File: src/rtl/xl_rect_fill_pkg.sv
// Shared definitions for the XL rectangle-fill path:
// FSM state encodings and the frame-buffer address packing.
package xl_rect_fill_pkg;

  localparam int XL_X_BITS = 10;
  localparam int XL_Y_BITS = 10;
  localparam int XL_ADDR_BITS = XL_X_BITS + XL_Y_BITS;

  typedef enum logic [1:0] {
    ST_IDLE,
    ST_SETUP,
    ST_FILL,
    ST_DONE
  } xl_state_e;

  // Frame-buffer address is row-major: {y, x}.
  function automatic logic [XL_ADDR_BITS-1:0] xl_pack_addr(
    input logic [XL_Y_BITS-1:0] y,
    input logic [XL_X_BITS-1:0] x
  );
    return {y, x};
  endfunction

endpackage

File: src/rtl/xl_raster_counter.sv
// Bounded 2-D raster counter: walks x from xmin to xmax,
// then wraps x and advances y, until (xmax, ymax).
module xl_raster_counter #(
  parameter int X_BITS = 10,
  parameter int Y_BITS = 10
) (
  input  logic              clk,
  input  logic              rst,
  input  logic              load_i,
  input  logic              step_i,
  input  logic [X_BITS-1:0] xmin_i,
  input  logic [X_BITS-1:0] xmax_i,
  input  logic [Y_BITS-1:0] ymin_i,
  input  logic [Y_BITS-1:0] ymax_i,
  output logic [X_BITS-1:0] nxt_x_o,
  output logic [Y_BITS-1:0] nxt_y_o,
  output logic              last_o
);

  logic [X_BITS-1:0] xmin_q, xmax_q, cur_x_q;
  logic [Y_BITS-1:0] ymax_q, cur_y_q;

  // Position following the current one in raster order.
  always_comb begin
    nxt_x_o = cur_x_q + X_BITS'(1);
    nxt_y_o = cur_y_q;
    if (cur_x_q == xmax_q) begin
      nxt_x_o = xmin_q;
      nxt_y_o = cur_y_q + Y_BITS'(1);
    end
  end

  assign last_o = (cur_x_q == xmax_q) && (cur_y_q == ymax_q);

  // Latch bounds on load, advance one pixel per step.
  always_ff @(posedge clk) begin
    if (rst) begin
      xmin_q  <= '0;
      xmax_q  <= '0;
      ymax_q  <= '0;
      cur_x_q <= '0;
      cur_y_q <= '0;
    end else if (load_i) begin
      xmin_q  <= xmin_i;
      xmax_q  <= xmax_i;
      ymax_q  <= ymax_i;
      cur_x_q <= xmin_i;
      cur_y_q <= ymin_i;
    end else if (step_i) begin
      cur_x_q <= nxt_x_o;
      cur_y_q <= nxt_y_o;
    end
  end

endmodule

File: src/rtl/xl_rect_fill.sv
// XL rectangle fill: accepts one clipped fill command and
// emits one frame-buffer write per cycle in raster order.
module xl_rect_fill
  import xl_rect_fill_pkg::*;
#(
  parameter int PIXEL_WIDTH = 32,
  parameter int X_BITS      = XL_X_BITS,
  parameter int Y_BITS      = XL_Y_BITS,
  parameter int H_VISIBLE   = 800,
  parameter int V_VISIBLE   = 600,
  parameter int ADDR_WIDTH  = X_BITS + Y_BITS
) (
  input  logic                   clk,
  input  logic                   rst,
  input  logic                   cmd_valid,
  output logic                   cmd_ready,
  input  logic [X_BITS-1:0]      cmd_x0,
  input  logic [Y_BITS-1:0]      cmd_y0,
  input  logic [X_BITS-1:0]      cmd_x1,
  input  logic [Y_BITS-1:0]      cmd_y1,
  input  logic [PIXEL_WIDTH-1:0] cmd_color,
  output logic                   XL_wr_en,
  output logic [ADDR_WIDTH-1:0]  XL_wr_addr,
  output logic [PIXEL_WIDTH-1:0] XL_wr_data,
  output logic                   busy,
  output logic                   done
);

  localparam logic [X_BITS-1:0] X_LAST = X_BITS'(H_VISIBLE - 1);
  localparam logic [Y_BITS-1:0] Y_LAST = Y_BITS'(V_VISIBLE - 1);
  localparam logic [X_BITS:0]   X_LIM  = (X_BITS+1)'(H_VISIBLE);
  localparam logic [Y_BITS:0]   Y_LIM  = (Y_BITS+1)'(V_VISIBLE);

  xl_state_e state_q;

  logic [X_BITS-1:0]      x0_q, x1_q;
  logic [Y_BITS-1:0]      y0_q, y1_q;
  logic [PIXEL_WIDTH-1:0] color_q;
  logic                   wr_en_q;
  logic [ADDR_WIDTH-1:0]  addr_q;
  logic [PIXEL_WIDTH-1:0] data_q;
  logic                   done_q;

  logic [X_BITS-1:0] xmin, xmax;
  logic [Y_BITS-1:0] ymin, ymax;
  logic              empty;

  logic [X_BITS-1:0] nxt_x;
  logic [Y_BITS-1:0] nxt_y;
  logic              last;
  logic              cnt_load, cnt_step;

  // Order the latched corners and clip to the visible area.
  always_comb begin
    xmin = (x0_q < x1_q) ? x0_q : x1_q;
    xmax = (x0_q < x1_q) ? x1_q : x0_q;
    ymin = (y0_q < y1_q) ? y0_q : y1_q;
    ymax = (y0_q < y1_q) ? y1_q : y0_q;
    if (xmax > X_LAST) xmax = X_LAST;
    if (ymax > Y_LAST) ymax = Y_LAST;
    empty = ({1'b0, xmin} >= X_LIM) ||
            ({1'b0, ymin} >= Y_LIM);
  end

  assign cnt_load = (state_q == ST_SETUP) && !empty;
  assign cnt_step = (state_q == ST_FILL) && !last;

  xl_raster_counter #(
    .X_BITS (X_BITS),
    .Y_BITS (Y_BITS)
  ) u_cnt (
    .clk     (clk),
    .rst     (rst),
    .load_i  (cnt_load),
    .step_i  (cnt_step),
    .xmin_i  (xmin),
    .xmax_i  (xmax),
    .ymin_i  (ymin),
    .ymax_i  (ymax),
    .nxt_x_o (nxt_x),
    .nxt_y_o (nxt_y),
    .last_o  (last)
  );

  // Command FSM with registered write-port outputs.
  always_ff @(posedge clk) begin
    if (rst) begin
      state_q <= ST_IDLE;
      x0_q    <= '0;
      y0_q    <= '0;
      x1_q    <= '0;
      y1_q    <= '0;
      color_q <= '0;
      wr_en_q <= 1'b0;
      addr_q  <= '0;
      data_q  <= '0;
      done_q  <= 1'b0;
    end else begin
      unique case (state_q)
        ST_IDLE: begin
          if (cmd_valid) begin
            x0_q    <= cmd_x0;
            y0_q    <= cmd_y0;
            x1_q    <= cmd_x1;
            y1_q    <= cmd_y1;
            color_q <= cmd_color;
            state_q <= ST_SETUP;
          end
        end
        ST_SETUP: begin
          if (empty) begin
            done_q  <= 1'b1;
            state_q <= ST_DONE;
          end else begin
            wr_en_q <= 1'b1;
            addr_q  <= xl_pack_addr(ymin, xmin);
            data_q  <= color_q;
            state_q <= ST_FILL;
          end
        end
        ST_FILL: begin
          if (last) begin
            wr_en_q <= 1'b0;
            done_q  <= 1'b1;
            state_q <= ST_DONE;
          end else begin
            addr_q <= xl_pack_addr(nxt_y, nxt_x);
          end
        end
        ST_DONE: begin
          done_q  <= 1'b0;
          state_q <= ST_IDLE;
        end
        default: state_q <= ST_IDLE;
      endcase
    end
  end

  assign cmd_ready  = (state_q == ST_IDLE);
  assign busy       = (state_q != ST_IDLE);
  assign done       = done_q;
  assign XL_wr_en   = wr_en_q;
  assign XL_wr_addr = addr_q;
  assign XL_wr_data = data_q;

endmodule

File: config.mk
export PLATFORM = asap7
export DESIGN_NAME = xl_rect_fill
export DESIGN_NICKNAME = d
export VERILOG_FILES = /design/src/rtl/xl_rect_fill_pkg.sv /design/src/rtl/xl_raster_counter.sv /design/src/rtl/xl_rect_fill.sv
export SDC_FILE = /design/constraint.sdc
export NUM_CORES = 1
export LEC_CHECK = 0
export BUFFER_PORTS_ARGS = -buffer_cell BUFx2_ASAP7_75t_R
export CORE_MARGIN = 1.2
export CORE_UTILIZATION = 35
export CORNER = WC
export DETAILED_ROUTE_END_ITERATION = 10
export PLACE_DENSITY = 0.57
export SKIP_LAST_GASP = 1
export SLEW_MARGIN = 30
export SYNTH_ARGS = -nofsm -noshare
export SYNTH_HDL_FRONTEND = slang
export SYNTH_HIERARCHICAL = 1
export SYNTH_MINIMUM_KEEP_SIZE = 0
export SYNTH_SLANG_ARGS = --single-unit
File: constraint.sdc
# times in ps, capacitances in fF
create_clock -name clk -period 950 [get_ports clk]
set_clock_uncertainty 10 [all_clocks]
set_input_delay 47.5 -clock clk [delete_from_list [all_inputs] [get_ports clk]]
set_output_delay 47.5 -clock clk [all_outputs]
set_load 10 [all_outputs]
# Word level (Yosys, flattened, before mapping)
# Cells that the tools add are included.
[word_totals] reg_bits=178 out_inout_bits=56 input_bits=75 word_cells=76
[op_classes] n_eq_ne=10 n_addsub=2 order_cmp=6 n_mux=25 n_bitwise=1 reduce_logical=17
[ops] operator="$mux 10" count=12
[ops] operator="$mux 20" count=2
[ops] operator="$pmux 20 s2" count=1
[ops] operator="$add 10x1->10 const B" count=2
[ops] operator="$eq 10x10->1" count=2
[ops] operator="$ge 10x10->1 const B" count=2
[ops] operator="$gt 10x10->1 const B" count=2
[ops] operator="$lt 10x10->1" count=2
[ops] operator="$ne 2x2->1 const B" count=5
[ops] operator="$reduce_and 3->1" count=3
[ops] operator="$pmux 2 s4" count=1
[ops] operator="$reduce_and 2->1" count=3
[ops] operator="$reduce_bool 2->1" count=3
[ops] operator="$mux 1" count=5
[ops] operator="$eq 2x2->1 const B" count=2
[ops] operator="$mux 2" count=2
[ops] operator="$logic_and 1x1->1" count=3
[ops] operator="$pmux 1 s3" count=1
[ops] operator="$reduce_bool 3->1" count=1
[ops] operator="$eq 2x1->1 const B" count=1
[ops] operator="$logic_not 1->1" count=2
[ops] operator="$logic_not 2->1" count=1
[ops] operator="$pmux 1 s2" count=1
[ops] operator="$logic_or 1x1->1" count=1
[ops] operator="$not 1->1" count=1

# Logic depth before layout (Yosys ltp)
# Gate-level depths: netlist (run 1).
[depth] word_depth=7 depth_mapped=15 depth_no_buf=12

# By module
# The synthesis (run 1) kept the hierarchy.
[modules_own_cells] module="xl_rect_fill" cells_per_inst=931 seq_area_each_um2=37.325 instances=1 area_per_inst_um2=107.003
[modules_own_cells] module="xl_raster_counter" cells_per_inst=351 seq_area_each_um2=14.580 instances=1 area_per_inst_um2=45.008

# Worst setup path before layout (run 1)
# Ideal clock, no wire load.
[synth_timing] path_kind="register to register" from="register y0_q[7]" to="register u_cnt.cur_x_q[9]" setup_time_ps=27.6 path_stages_with_launch=16 n_path_buf=4 period_less_slack_ps=822.2 required_ps=912.4 setup_slack_ps=127.8 arrival_time_ps=784.6 cell_sequence="DFFHQNx1 BUFx2 XOR2x2 OR4x1 AOI211x1 AOI211x1 AND5x1 OR3x2 NAND2x1 BUFx2 INVx1 INVx1 BUFx2 OA21x2 OA211x2 BUFx2"
[synth_between] elab_chain_cells=7 elab_cells_between_ends=8 classes_between="order compare (2); mux (2); reduce/logical (4)"
[synth_lines] element="start, declared" line_no="xl_rect_fill.sv:37" text="logic [Y_BITS-1:0] y0_q, y1_q;"
[synth_lines] element="start signal, assigned" line_no="xl_rect_fill.sv:103" text="y0_q <= cmd_y0;"
[synth_lines] element="$lt 10x10->1" line_no="xl_rect_fill.sv:57" text="ymin = (y0_q < y1_q) ? y0_q : y1_q;"
[synth_lines] element="$mux 10 (*)" line_no="xl_rect_fill.sv:57"
[synth_lines] element="$ge 10x10->1 (*)" line_no="xl_rect_fill.sv:62" text="({1'b0, ymin} >= Y_LIM);"
[synth_lines] element="$logic_or 1x1->1 (*)" line_no="xl_rect_fill.sv:61" text="empty = ({1'b0, xmin} >= X_LIM) ||"
[synth_lines] element="$logic_not 1->1 (*)" line_no="xl_rect_fill.sv:65" text="assign cnt_load = (state_q == ST_SETUP) && !empty;"
[synth_lines] element="$logic_and 1x1->1 (*)" line_no="xl_rect_fill.sv:65"
[synth_lines] element="named net cnt_load" line_no="xl_rect_fill.sv:51" text="logic cnt_load, cnt_step;"
[synth_lines] element="$mux 10 / $reduce_bool 2->1 (equally long branches)"
[synth_lines] element="end signal, assigned" line_no="xl_raster_counter.sv:47" text="cur_x_q <= xmin_i;"
[synth_lines] element="end signal, assigned" line_no="xl_raster_counter.sv:50" text="cur_x_q <= nxt_x_o;"
[synth_lines] element="end, declared" line_no="xl_raster_counter.sv:20" text="logic [X_BITS-1:0] xmin_q, xmax_q, cur_x_q;"
# The timed path passes the listed nets; every way through them passes the cells marked *.
# A chain may end at the register's enable or synchronous reset.

# Worst setup path in the final report (run 1)
[layout_timing] from="register y0_q[8]" to="register u_cnt.cur_y_q[8]"
[layout_between] elab_chain_cells=7 elab_cells_between_ends=8 classes_between="order compare (2); mux (2); reduce/logical (4)"
[layout_lines] element="$lt 10x10->1" line_no="xl_rect_fill.sv:57"
[layout_lines] element="$mux 10 (*)" line_no="xl_rect_fill.sv:57"
[layout_lines] element="$ge 10x10->1 (*)" line_no="xl_rect_fill.sv:62"
[layout_lines] element="$logic_or 1x1->1 (*)" line_no="xl_rect_fill.sv:61"
[layout_lines] element="$logic_not 1->1 (*)" line_no="xl_rect_fill.sv:65"
[layout_lines] element="$logic_and 1x1->1 (*)" line_no="xl_rect_fill.sv:65"
[layout_lines] element="named net cnt_load" line_no="xl_rect_fill.sv:51"
[layout_lines] element="$mux 10 / $reduce_bool 2->1 (equally long branches)"
[layout_lines] element="end signal, assigned" line_no="xl_raster_counter.sv:48" text="cur_y_q <= ymin_i;"
[layout_lines] element="end signal, assigned" line_no="xl_raster_counter.sv:51" text="cur_y_q <= nxt_y_o;"
[layout_lines] element="end, declared" line_no="xl_raster_counter.sv:21" text="logic [Y_BITS-1:0] ymax_q, cur_y_q;"
# Marked as above.

==> summary.txt, run 1 <==
Clock tree
  • H-tree depth reported by CTS: 4
  • Total clock buffers created by CTS: 17
  • Clock insertion delay at the later pin of the skew report: about 130 ps
  • Number of gates given a new drive strength after cts: 0
  • Clock slew at reported path FFs: between 20 and 30 ps
  • Worst-case clock buffer depth: 2
  • Clk root buf: BUFx4_ASAP7_75t_R
  • TritonCTS clock tree: done
  • Sink Count: 178

Synthesis
  • Proportion of synthesized chip area in sequential cells: between 30 and 40%
  • Yosys top cell area share: 34.1%
  • Ranking of synthesized cells by area: DFFHQNx1_ASAP7_75t_R, OA211x2_ASAP7_75t_R, BUFx2_ASAP7_75t_R, AO21x1_ASAP7_75t_R, NAND2x1_ASAP7_75t_R
  • Cell taking the most area after synthesis: DFFHQNx1_ASAP7_75t_R
  • Number of different library cells in the post-synthesis netlist: 38
  • Avg Inst Size Synth: between 0.1 and 0.15 um2
  • Dominant synthesized flop cell: DFFHQNx1_ASAP7_75t_R
  • Commonest cells in the netlist: BUFx2_ASAP7_75t_R, DFFHQNx1_ASAP7_75t_R, AO21x1_ASAP7_75t_R
  • Syn_nets: 1,357
  • Count of synthesis-stage warnings from yosys: 33
  • Most common cell in the netlist: BUFx2_ASAP7_75t_R
  • Yosys reg bits: between 150 and 200
  • Cells after Synth: 1,282
  • Async set-or-reset flop fraction in the synthesized netlist: 0%
  • Cell area after technology mapping: 152 um2

Job
  • Max_cap viols: 0

Worst setup path
  • CP Launch Point: y0_q[8]
  • Cell at the slowest stage of the critical path: DFFHQNx1_ASAP7_75t_R
  • Startpoint of the lowest-slack register-to-register path: y0_q[8]
  • Crit path cell chain: XOR2x2, OR4x1, AOI211x1, AO211x2, AND5x1, OR3x2, NAND2x1, INVx2, INVx2, BUFx2, OA211x2, AO21x1, AO221x1
  • Worst path max stage delay: 118 ps
  • Critical path fanouts, max: 31
  • Arrival time of data at the critical path endpoint: just over 1000 ps
  • Category of the worst setup path capture point: flip-flop
  • Critical path class: flip-flop to flip-flop
  • Critical path required time: 1059 ps
  • Most numerous cell on the critical path: INVx2_ASAP7_75t_R
  • Crit path launch type: flip-flop

Global routing
  • All-layer global routing usage: 7.66%
  • First-pass GRT wire length: approximately 5300 um
  • Gr ovfl total: 0
  • Vias in the first global route: between 10,000 and 15,000
  • Largest net degree at the start of global routing: 79

Layout
  • Net count reported at finish: between 1,000 and 1,500
  • Diode count: 0
  • Area added between synthesis and finish: 9.76%
  • Ratio of cells with drive above 1 in the final layout: 45.0%
  • End-of-flow core utilization: roughly two fifths

Floorplanning
  • Total Die Area: 540 um2
  • Starting density of the core: a little over a third
  • Ports placed on the boundary: about 130
  • Die H: 23.2 um
  • Width of the chip: approximately 23 um
  • Number of standard-cell rows in the floorplan: between 70 and 80
  • Core area: 427 um2

Routing
  • Number of iterations in the first detailed-routing pass: 4
  • Via density: 7.28
  • Number of design rule violations left after detail routing: 0
  • Number of DRC markers in iteration 0: around 270
  • Wirelength per Cell: 2.26 um
  • Routed vias: 11,100
  • Total Wirelength: 3440 um
  • Post-DRT Antenna Nets: 0

Place
  • Worst slack, placed: 66.1 ps
  • RD Place Congestion: 0.600
  • Final HPWL DP: 2360 um
  • PortBufs: 130

Timing
  • Transition at the pin with the smallest max-transition slack: 203 ps
  • Total negative setup slack: 0 ps
  • Share of the clock period used by the worst path after layout: 95.1%
  • Number of failing hold endpoints at the final stage: 0
  • Minimum clock period after layout: 903 ps
  • Setup repair after global routing missed its margin: false
  • Max-slew headroom: 36.5%
  • Max Transition Viols Final: 0
  • Maximum achievable frequency: roughly 1100 MHz
  • Setup-failing EPs final: 0
  • Worst-case setup margin in the final layout: between 40 and 50 ps

Pwr
  • Power after layout: 661 uW
  • Portion of total power attributed to sequential cells: 35.8%
  • Total power divided by cell area: 3960 mW/mm2
  • Switching component of the power: 233 uW
  • Share of power burned in combinational logic: 41.2%
  • Static leakage: 2030 nW
  • Cell-internal power: 426 uW
  • Clk pwr share: 23.0%
  • IR Drop Worst-Case VDD: 1.34 mV
  • Switching Fraction: 35.3%

Min path
  • Hold Path Origin: cmd_color[15]
  • Hold/Removal Path Class: primary input to flip-flop

Status
  • Run status: finished, final reports clean
==> final cells by class <==
class / count / area (um2)
clock inverter: 6 / 1.12
inverter: 142 / 6.27
multi-input combinational: 711 / 74.7
fill: 2060 / 260
sequential: 178 / 51.9
clock buffer: 25 / 4.71
tap: 152 / 4.43
timing repair buffer: 309 / 23.7
==> cell usage in the layout, fill, tap and decap left out, types with 11 or more instances in the layout <==
master and instances:
OR4x1_ASAP7_75t_R 11, BUFx10_ASAP7_75t_R 19, DFFHQNx1_ASAP7_75t_R 178, BUFx2_ASAP7_75t_R 296
AO21x1_ASAP7_75t_R 164, AOI21x1_ASAP7_75t_R 13, INVx1_ASAP7_75t_R 139, NAND2x1_ASAP7_75t_R 97
OR3x1_ASAP7_75t_R 32, AND2x2_ASAP7_75t_R 31, AND3x1_ASAP7_75t_R 24, NOR2x1_ASAP7_75t_R 29
OA211x2_ASAP7_75t_R 157, OAI21x1_ASAP7_75t_R 12, XOR2x2_ASAP7_75t_R 32, OA21x2_ASAP7_75t_R 31
==> worst max-delay path: cells and delay by family (launching register included) <==
family | cells | cell delay [ps]
XOR/XNOR | 1 | 60
flip-flops | 1 | 118
AND/OR/NAND/NOR | 4 | 222
buffers and inverters | 3 | 180
AO/OA/AOI/OAI | 5 | 299
==> metrics by stage <==
| stage | std cells | cell area [um2] | hold WS [ps] |
|---|---|---|---|
| floorplan | 1282 | 152 | 68.6 |
| global placement | 1334 | 149 | 81.4 |
| detailed placement | 1340 | 150 | 80.3 |
| CTS | 1518 | 166 | 0.483 |
| global route | 1523 | 167 | 0.355 |
| finish | 1523 | 167 | 7.70 |
==> cell families after synthesis <==
family                    synth area share, %
AOI/OAI and AO/OA                        30.0
xor gates and xnor gates                 4.34
buffers and inverters                    16.7
DFF                                      34.1
and+or+nand+nor                          14.8
==> layer usage <==
metal  GRT usage [%]  routed length [um]  vias to the layer above
M7                 0                   0                        -
M5              1.88                 104                        0
M3              15.3                1680                      566
M6                 0                   0                        0
M2              17.9                1400                     6021
M1                 -                   -                     4376
M4              2.14                 260                      121
==> what timing repair did <==
item	4_1_cts	5_1_grt
hold buffers	147	3
endpoints found under the hold margin	75	3
setup buffers	0	0
==> final timing paths <==
path | cells past startpoint | end | slack, ps
hold reg to reg | 2 | u_cnt/xmin_q[1] | 95
setup / recovery | 13 | u_cnt/cur_y_q[8] | 47
setup reg to reg | 13 | u_cnt/cur_y_q[8] | 47
hold / removal | 4 | color_q[15] | 8
==> power by group through the flow <==
stage	registers, mW	clock network, mW	logic [mW]
floorplan	0.236	0	0.257
global placement	0.242	0	0.260
detailed placement	0.242	0	0.264
CTS	0.236	0.153	0.272
global route	0.238	0.159	0.286
finish	0.236	0.152	0.272
(Power assumes the default switching activity.)
==> run 2: changes to the inputs <==
- CORE_UTILIZATION: 35 -> 31
- PLACE_DENSITY: 0.57 -> 0.53
==> run 2 against run 1 <==
Total power grew 7.9%. Sequential power hardly changed. Sequential cell count unchanged. Non-clock buffer count is 6 lower. Setup slack gained 12 ps.
==> summary.txt, run 2 (synthesized netlist as in run 1, its figures left out) <==
Status
  • Run status: finished, final reports clean

Place
  • Final HPWL DP: 2410 um
  • PortBufs: 130
  • RD Place Congestion: 0.528

Global routing
  • Gr ovfl total: 0
  • M3 Resource Use GR: 13.5%
  • M2 Track Usage GR: 16.7%
  • Vias in the first global route: 10,100
  • Most heavily used metal layer in global routing: M2
  • First-pass GRT wire length: 5420 um
  • All-layer global routing usage: 6.94%
  • Largest net degree at the start of global routing: 66
  • M4 track demand over resource in global routing: just under 2%

Clock tree
  • TritonCTS clock tree: done
  • Number of gates given a new drive strength after cts: 0
  • H-tree depth reported by CTS: 4
  • Clock insertion delay at the later pin of the skew report: 116 ps
  • Total clock buffers created by CTS: 17
  • Clock slew at reported path FFs: between 20 and 25 ps
  • Worst-case clock buffer depth: 2
  • Clk root buf: BUFx8_ASAP7_75t_R
  • Post-CTS repair timing setup buffer count: 0
  • CTS Hold Bufs: between 100 and 150
  • Sink Count: 178

Floorplanning
  • Starting density of the core: 31.5%
  • Number of standard-cell rows in the floorplan: 81
  • Ports placed on the boundary: 131
  • Core area: slightly below 500 um2
  • Die H: 24.5 um
  • Width of the chip: 24.5 um
  • Total Die Area: roughly 600 um2

Layout
  • Diode count: 0
  • End-of-flow core utilization: 35.0%
  • Reg area: between 50 and 60 um2
  • Net count reported at finish: roughly 1,400
  • Commonest non-fill, non-tap cell in the layout: BUFx2_ASAP7_75t_R
  • Fill cell instance count of the final layout: 2,263
  • Ratio of cells with drive above 1 in the final layout: 44.8%
  • Combined area of the multi-input logic cells: ~75 um2
  • Commonest cells after routing, fill and taps aside: BUFx2_ASAP7_75t_R, DFFHQNx1_ASAP7_75t_R, AO21x1_ASAP7_75t_R
  • Area added between synthesis and finish: 11.2%

Pwr
  • Static leakage: 2090 nW
  • Total power divided by cell area: roughly 4200 mW/mm2
  • IR Drop Worst-Case VDD: about 1.6 mV

Routing
  • Number of DRC markers in iteration 0: 307
  • Number of design rule violations left after detail routing: 0
  • Total Wirelength: 3500 um
  • Wirelength per Cell: 2.29 um
  • Post-DRT Antenna Nets: 0
  • Routed vias: 10,900
  • M4 Routed Length: 248 um
  • Number of iterations in the first detailed-routing pass: 4
  • M3 Wirelength: approximately 1600 um
  • Via density: between 7 and 8
  • Length of routed wiring on M2: 1520 um

Timing
  • Max Transition Viols Final: 0
  • Minimum clock period after layout: about 890 ps
  • Share of the clock period used by the worst path after layout: 93.8%
  • Max-slew headroom: 34.7%
  • Setup-failing EPs final: 0
  • Maximum achievable frequency: 1120 MHz
  • Setup repair after global routing missed its margin: false
  • Number of failing hold endpoints at the final stage: 0
  • Total negative setup slack: 0 ps
  • Transition at the pin with the smallest max-transition slack: 209 ps

Worst setup path
  • Critical path class: flip-flop to flip-flop
  • Crit path launch type: flip-flop
  • Category of the worst setup path capture point: flip-flop
  • Cell at the slowest stage of the critical path: DFFHQNx1_ASAP7_75t_R
  • Critical path required time: 1043 ps
  • Worst path max stage delay: 113 ps
  • Arrival time of data at the critical path endpoint: 984 ps
  • Critical path fanouts, max: 47
  • Crit path cell chain: XOR2x2, OR4x1, AOI211x1, AO211x2, AND5x1, OR3x2, NAND2x1, INVx2, BUFx3, NOR2x1, OA211x2, OR3x1

Job
  • Max_cap viols: 0

Min path
  • Hold/Removal Path Class: primary input to flip-flop
==> run 2: cell types whose count changed in the layout (fill, tap and decap cells not counted), sizes merged <==
cell,change
INV,-3
BUF,-1
CKINVDC,-1
==> run 2: critical path, delay by kind of cell, from the launching register on <==
kind | cells | cell delay [ps]
DFF | 1 | 113
buffers and inverters | 2 | 136
and+or+nand+nor | 6 | 337
xor gates and xnor gates | 1 | 59
AOI/OAI and AO/OA | 3 | 216
==> run 2: where the power goes <==
part           switching (mW)  total (mW)  leakage (nW)  internal (mW)
sequential             0.0218       0.237           487          0.215
combinational           0.141       0.269          1430          0.126
clock                  0.0724       0.207           167          0.134
total                   0.235       0.713          2090          0.476
==> run 2: cell type report <==
| cell class | count | share of cell area [%] |
|---|---|---|
| Clock buffer | 30 | 4.57 |
| Clock inverter | 2 | 0.233 |
| Inverter | 142 | 3.71 |
| Multi-Input combinational cell | 711 | 44.2 |
| Sequential cell | 178 | 30.7 |
| Tap cell | 162 | 2.80 |
| Timing Repair Buffer | 303 | 13.8 |
==> run 2: through the flow <==
| step | setup WS [ps] | total power, mW | hold WS (ps) | cells | instance area [um2] |
|---|---|---|---|---|---|
| final | 58.6 | 0.713 | 6.27 | 1528 | 169 |
| after floorplan | 128 | 0.493 | 68.6 | 1282 | 152 |
| after global routing | 30.7 | 0.737 | 0.549 | 1528 | 169 |
| after CTS | 55.6 | 0.715 | 1.21 | 1522 | 168 |
| after detailed placement | 68.4 | 0.503 | 92.6 | 1347 | 149 |
| after global placement | 78.8 | 0.501 | 93.4 | 1342 | 149 |
==> run 2: per-layer routing <==
| metal | up-vias | share of wire (%) |
|---|---|---|
| M5 | 0 | 2.4 |
| M2 | 5925 | 43 |
| M4 | 77 | 7.1 |
| M7 | - | 0 |
| M3 | 541 | 47 |
| M1 | 4364 | - |
| M6 | 0 | 0 |
==> run 2: path summary, 6_finish.rpt <==
| path | start | endpoint | slack, ps | cells past startpoint |
|---|---|---|---|---|
| worst min-delay path | cmd_x0[1] | x0_q[1] | 6 | 3 |
| worst min register to register | u_cnt/xmin_q[7] | u_cnt/cur_x_q[7] | 94 | 2 |
| worst max-delay path | y0_q[8] | u_cnt/cur_y_q[5] | 59 | 12 |
| worst max register to register | y0_q[8] | u_cnt/cur_y_q[5] | 59 | 12 |
==> run 3: changes to the inputs <==
- GPL_TIMING_DRIVEN: not set -> 0
==> run 3 against run 2 <==
Worst hold slack better by 6.9 ps. Routed wire length is 14% higher. Combinational power is 14% higher. Setup slack worse by 21 ps.
==> summary.txt, run 3 (synthesized netlist as in run 1, its figures left out) <==
Floorplanning
  • Width of the chip: 24.5 um
  • Starting density of the core: a little under a third
  • Die H: 24.5 um
  • Ports placed on the boundary: roughly 130
  • Core area: 483 um2
  • Number of standard-cell rows in the floorplan: 81
  • Total Die Area: 602 um2

Job
  • Max_cap viols: 0

Pwr
  • Total power divided by cell area: between 4000 and 5000 mW/mm2
  • Static leakage: around 2300 nW
  • Clk pwr share: 27.7%
  • Cell-internal power: 495 uW
  • Portion of total power attributed to sequential cells: 31.2%
  • Switching Fraction: 33.4%
  • Switching component of the power: around 250 uW
  • Share of power burned in combinational logic: 41.0%
  • IR Drop Worst-Case VDD: 1.62 mV

Timing
  • Number of failing hold endpoints at the final stage: 0
  • Maximum achievable frequency: 1100 MHz
  • Setup-failing EPs final: 0
  • Share of the clock period used by the worst path after layout: 96.0%
  • Transition at the pin with the smallest max-transition slack: 134 ps
  • Setup repair after global routing missed its margin: false
  • Minimum clock period after layout: between 900 and 1000 ps
  • Max Transition Viols Final: 0
  • Worst hold-check slack: 13.2 ps
  • Total negative setup slack: 0 ps
  • Max-slew headroom: between 50% and 60%

Worst setup path
  • Startpoint of the lowest-slack register-to-register path: y1_q[8]
  • Critical path class: flip-flop to flip-flop
  • Crit path launch type: flip-flop
  • Critical path fanouts, max: 10
  • Arrival time of data at the critical path endpoint: 993 ps
  • Worst path max stage delay: roughly 120 ps
  • Category of the worst setup path capture point: flip-flop
  • Family with the most delay on the worst path: simple AND/OR/NAND/NOR gates
  • CP bufs+invs: 4
  • Cell at the slowest stage of the critical path: DFFHQNx1_ASAP7_75t_R
  • Cells on worst reg2reg path: 13
  • Crit path cell chain: XOR2x2, OR4x1, AOI211x1, AOI211x1, AND5x1, OR3x2, NAND2x1, BUFx2, INVx1, INVx1, AND3x1, BUFx2, AO22x1
  • Critical path required time: 1031 ps
  • Register-to-Register Setup Slack: 38 ps
  • Reg-to-Reg End: u_cnt/cur_y_q[2]

Layout
  • Commonest non-fill, non-tap cell in the layout: BUFx2_ASAP7_75t_R
  • Reg area: 51.9 um2
  • Net count reported at finish: 1,580
  • Diode count: 0
  • Ratio of cells with drive above 1 in the final layout: 50.1%
  • Combined area of the multi-input logic cells: about 75 um2
  • Fill cell instance count of the final layout: approximately 2,300
  • Area added between synthesis and finish: 18.1%
  • Commonest cells after routing, fill and taps aside: BUFx2_ASAP7_75t_R, DFFHQNx1_ASAP7_75t_R, AO21x1_ASAP7_75t_R
  • Post-route cell area: 180 um2

Global routing
  • Vias in the first global route: approximately 10,000
  • First-pass GRT wire length: 5920 um
  • Gr ovfl total: 0
  • All-layer global routing usage: 7.80%
  • Largest net degree at the start of global routing: 17

Routing
  • Number of DRC markers in iteration 0: between 200 and 250
  • Routed vias: 11,800
  • Number of iterations in the first detailed-routing pass: 4
  • Total Wirelength: 3980 um
  • Wirelength per Cell: approximately 2.4 um
  • Number of design rule violations left after detail routing: 0
  • Post-DRT Antenna Nets: 0
  • Length of routed wiring on M2: between 1500 and 2000 um
  • M4 Routed Length: 320 um
  • M3 Wirelength: between 1500 and 2000 um
  • Via density: approximately 7

Clock tree
  • Sink Count: 178
  • H-tree depth reported by CTS: 4
  • Total clock buffers created by CTS: 17
  • Clock insertion delay at the later pin of the skew report: 118 ps
  • Number of gates given a new drive strength after cts: 0
  • TritonCTS clock tree: done
  • Clock slew at reported path FFs: 20 ps
  • Clk root buf: BUFx8_ASAP7_75t_R
  • Worst-case clock buffer depth: 2

Status
  • Run status: finished, final reports clean

Place
  • Post-Place Cell Area: 166 um2
  • Final HPWL DP: roughly 3000 um
  • RD Place Congestion: ~0.56
  • PortBufs: 130

Min path
  • Worst hold path endpoint: XL_wr_en
  • Hold/Removal Path Class: primary input to flip-flop
  • Hold Path Origin: rst
  • WHS Path Cells: 4
-- run 3: cell count changes in the layout (fill, tap and decap cells not counted), moves of 2 or more --
cell,delta
BUFx2_ASAP7_75t_R,+141
INVx1_ASAP7_75t_R,+3
BUFx3_ASAP7_75t_R,+14
INVx2_ASAP7_75t_R,-2
BUFx4f_ASAP7_75t_R,-4
INVx5_ASAP7_75t_R,+4
-- run 3: per-stage QoR --
stage                     setup slack (ps)  power, mW  instances  util, %
after floorplan                        128      0.493       1282        -
after global placement                1.97      0.540       1574     34.4
after detailed placement              1.95      0.541       1574     34.4
after CTS                             4.07      0.750       1673     37.1
after global routing                  4.22      0.771       1680     37.2
final                                 37.8      0.747       1680     37.2
-- run 3: worst register-to-register path, stage by stage, from the launching register on --
cell	delay, ps
DFFHQNx1_ASAP7_75t_R	118
XOR2x2_ASAP7_75t_R	57
OR4x1_ASAP7_75t_R	75
AOI211x1_ASAP7_75t_R	50
AOI211x1_ASAP7_75t_R	41
AND5x1_ASAP7_75t_R	47
OR3x2_ASAP7_75t_R	77
NAND2x1_ASAP7_75t_R	41
BUFx2_ASAP7_75t_R	72
INVx1_ASAP7_75t_R	42
INVx1_ASAP7_75t_R	53
AND3x1_ASAP7_75t_R	83
BUFx2_ASAP7_75t_R	71
AO22x1_ASAP7_75t_R	50
-- run 3: area by class of cell --
cell class	count	area share [%]
Buffer	251	10.7
Clock buffer	26	4.07
Clock inverter	6	0.333
Inverter	142	3.46
Multi-Input combinational cell	711	41.6
Sequential cell	178	28.9
Tap cell	162	2.63
Timing Repair Buffer	204	8.28
-- run 3: power groups by stage --
stage	clock [mW]	combinational [mW]	sequential [mW]
after floorplan	0	0.257	0.236
after global placement	0	0.302	0.239
after detailed placement	0	0.302	0.239
after CTS	0.210	0.307	0.233
after global routing	0.216	0.321	0.235
final	0.207	0.307	0.233
-- run 3: worst max path at each step --
stage / startpoint / endpoint / depth (start not counted)
final: y1_q[8] / u_cnt/cur_y_q[2] / 13
after floorplan: y0_q[7] / u_cnt/cur_x_q[9] / 15
after detailed placement: y1_q[8] / u_cnt/cur_y_q[2] / 13
after global placement: y1_q[8] / u_cnt/cur_y_q[2] / 13
after CTS: y1_q[7] / u_cnt/cur_y_q[2] / 13
after global routing: y1_q[8] / u_cnt/cur_y_q[2] / 13
-- run 3: metal layers --
metal	vias to the layer above	GRT usage (%)	share of wire, %
M1	4670	-	-
M2	6472	18.5	42
M3	590	15.6	48
M4	83	2.58	8.0
M5	0	1.33	1.9
M6	0	0	0
M7	-	0	0
-- run 3: repair_timing --
action | CTS | global route
setup endpoints to repair | 1 | 45
pin swaps | 1 | 0
setup buffers | 0 | 1
hold endpoints to repair | 72 | 6
hold buffers | 67 | 6
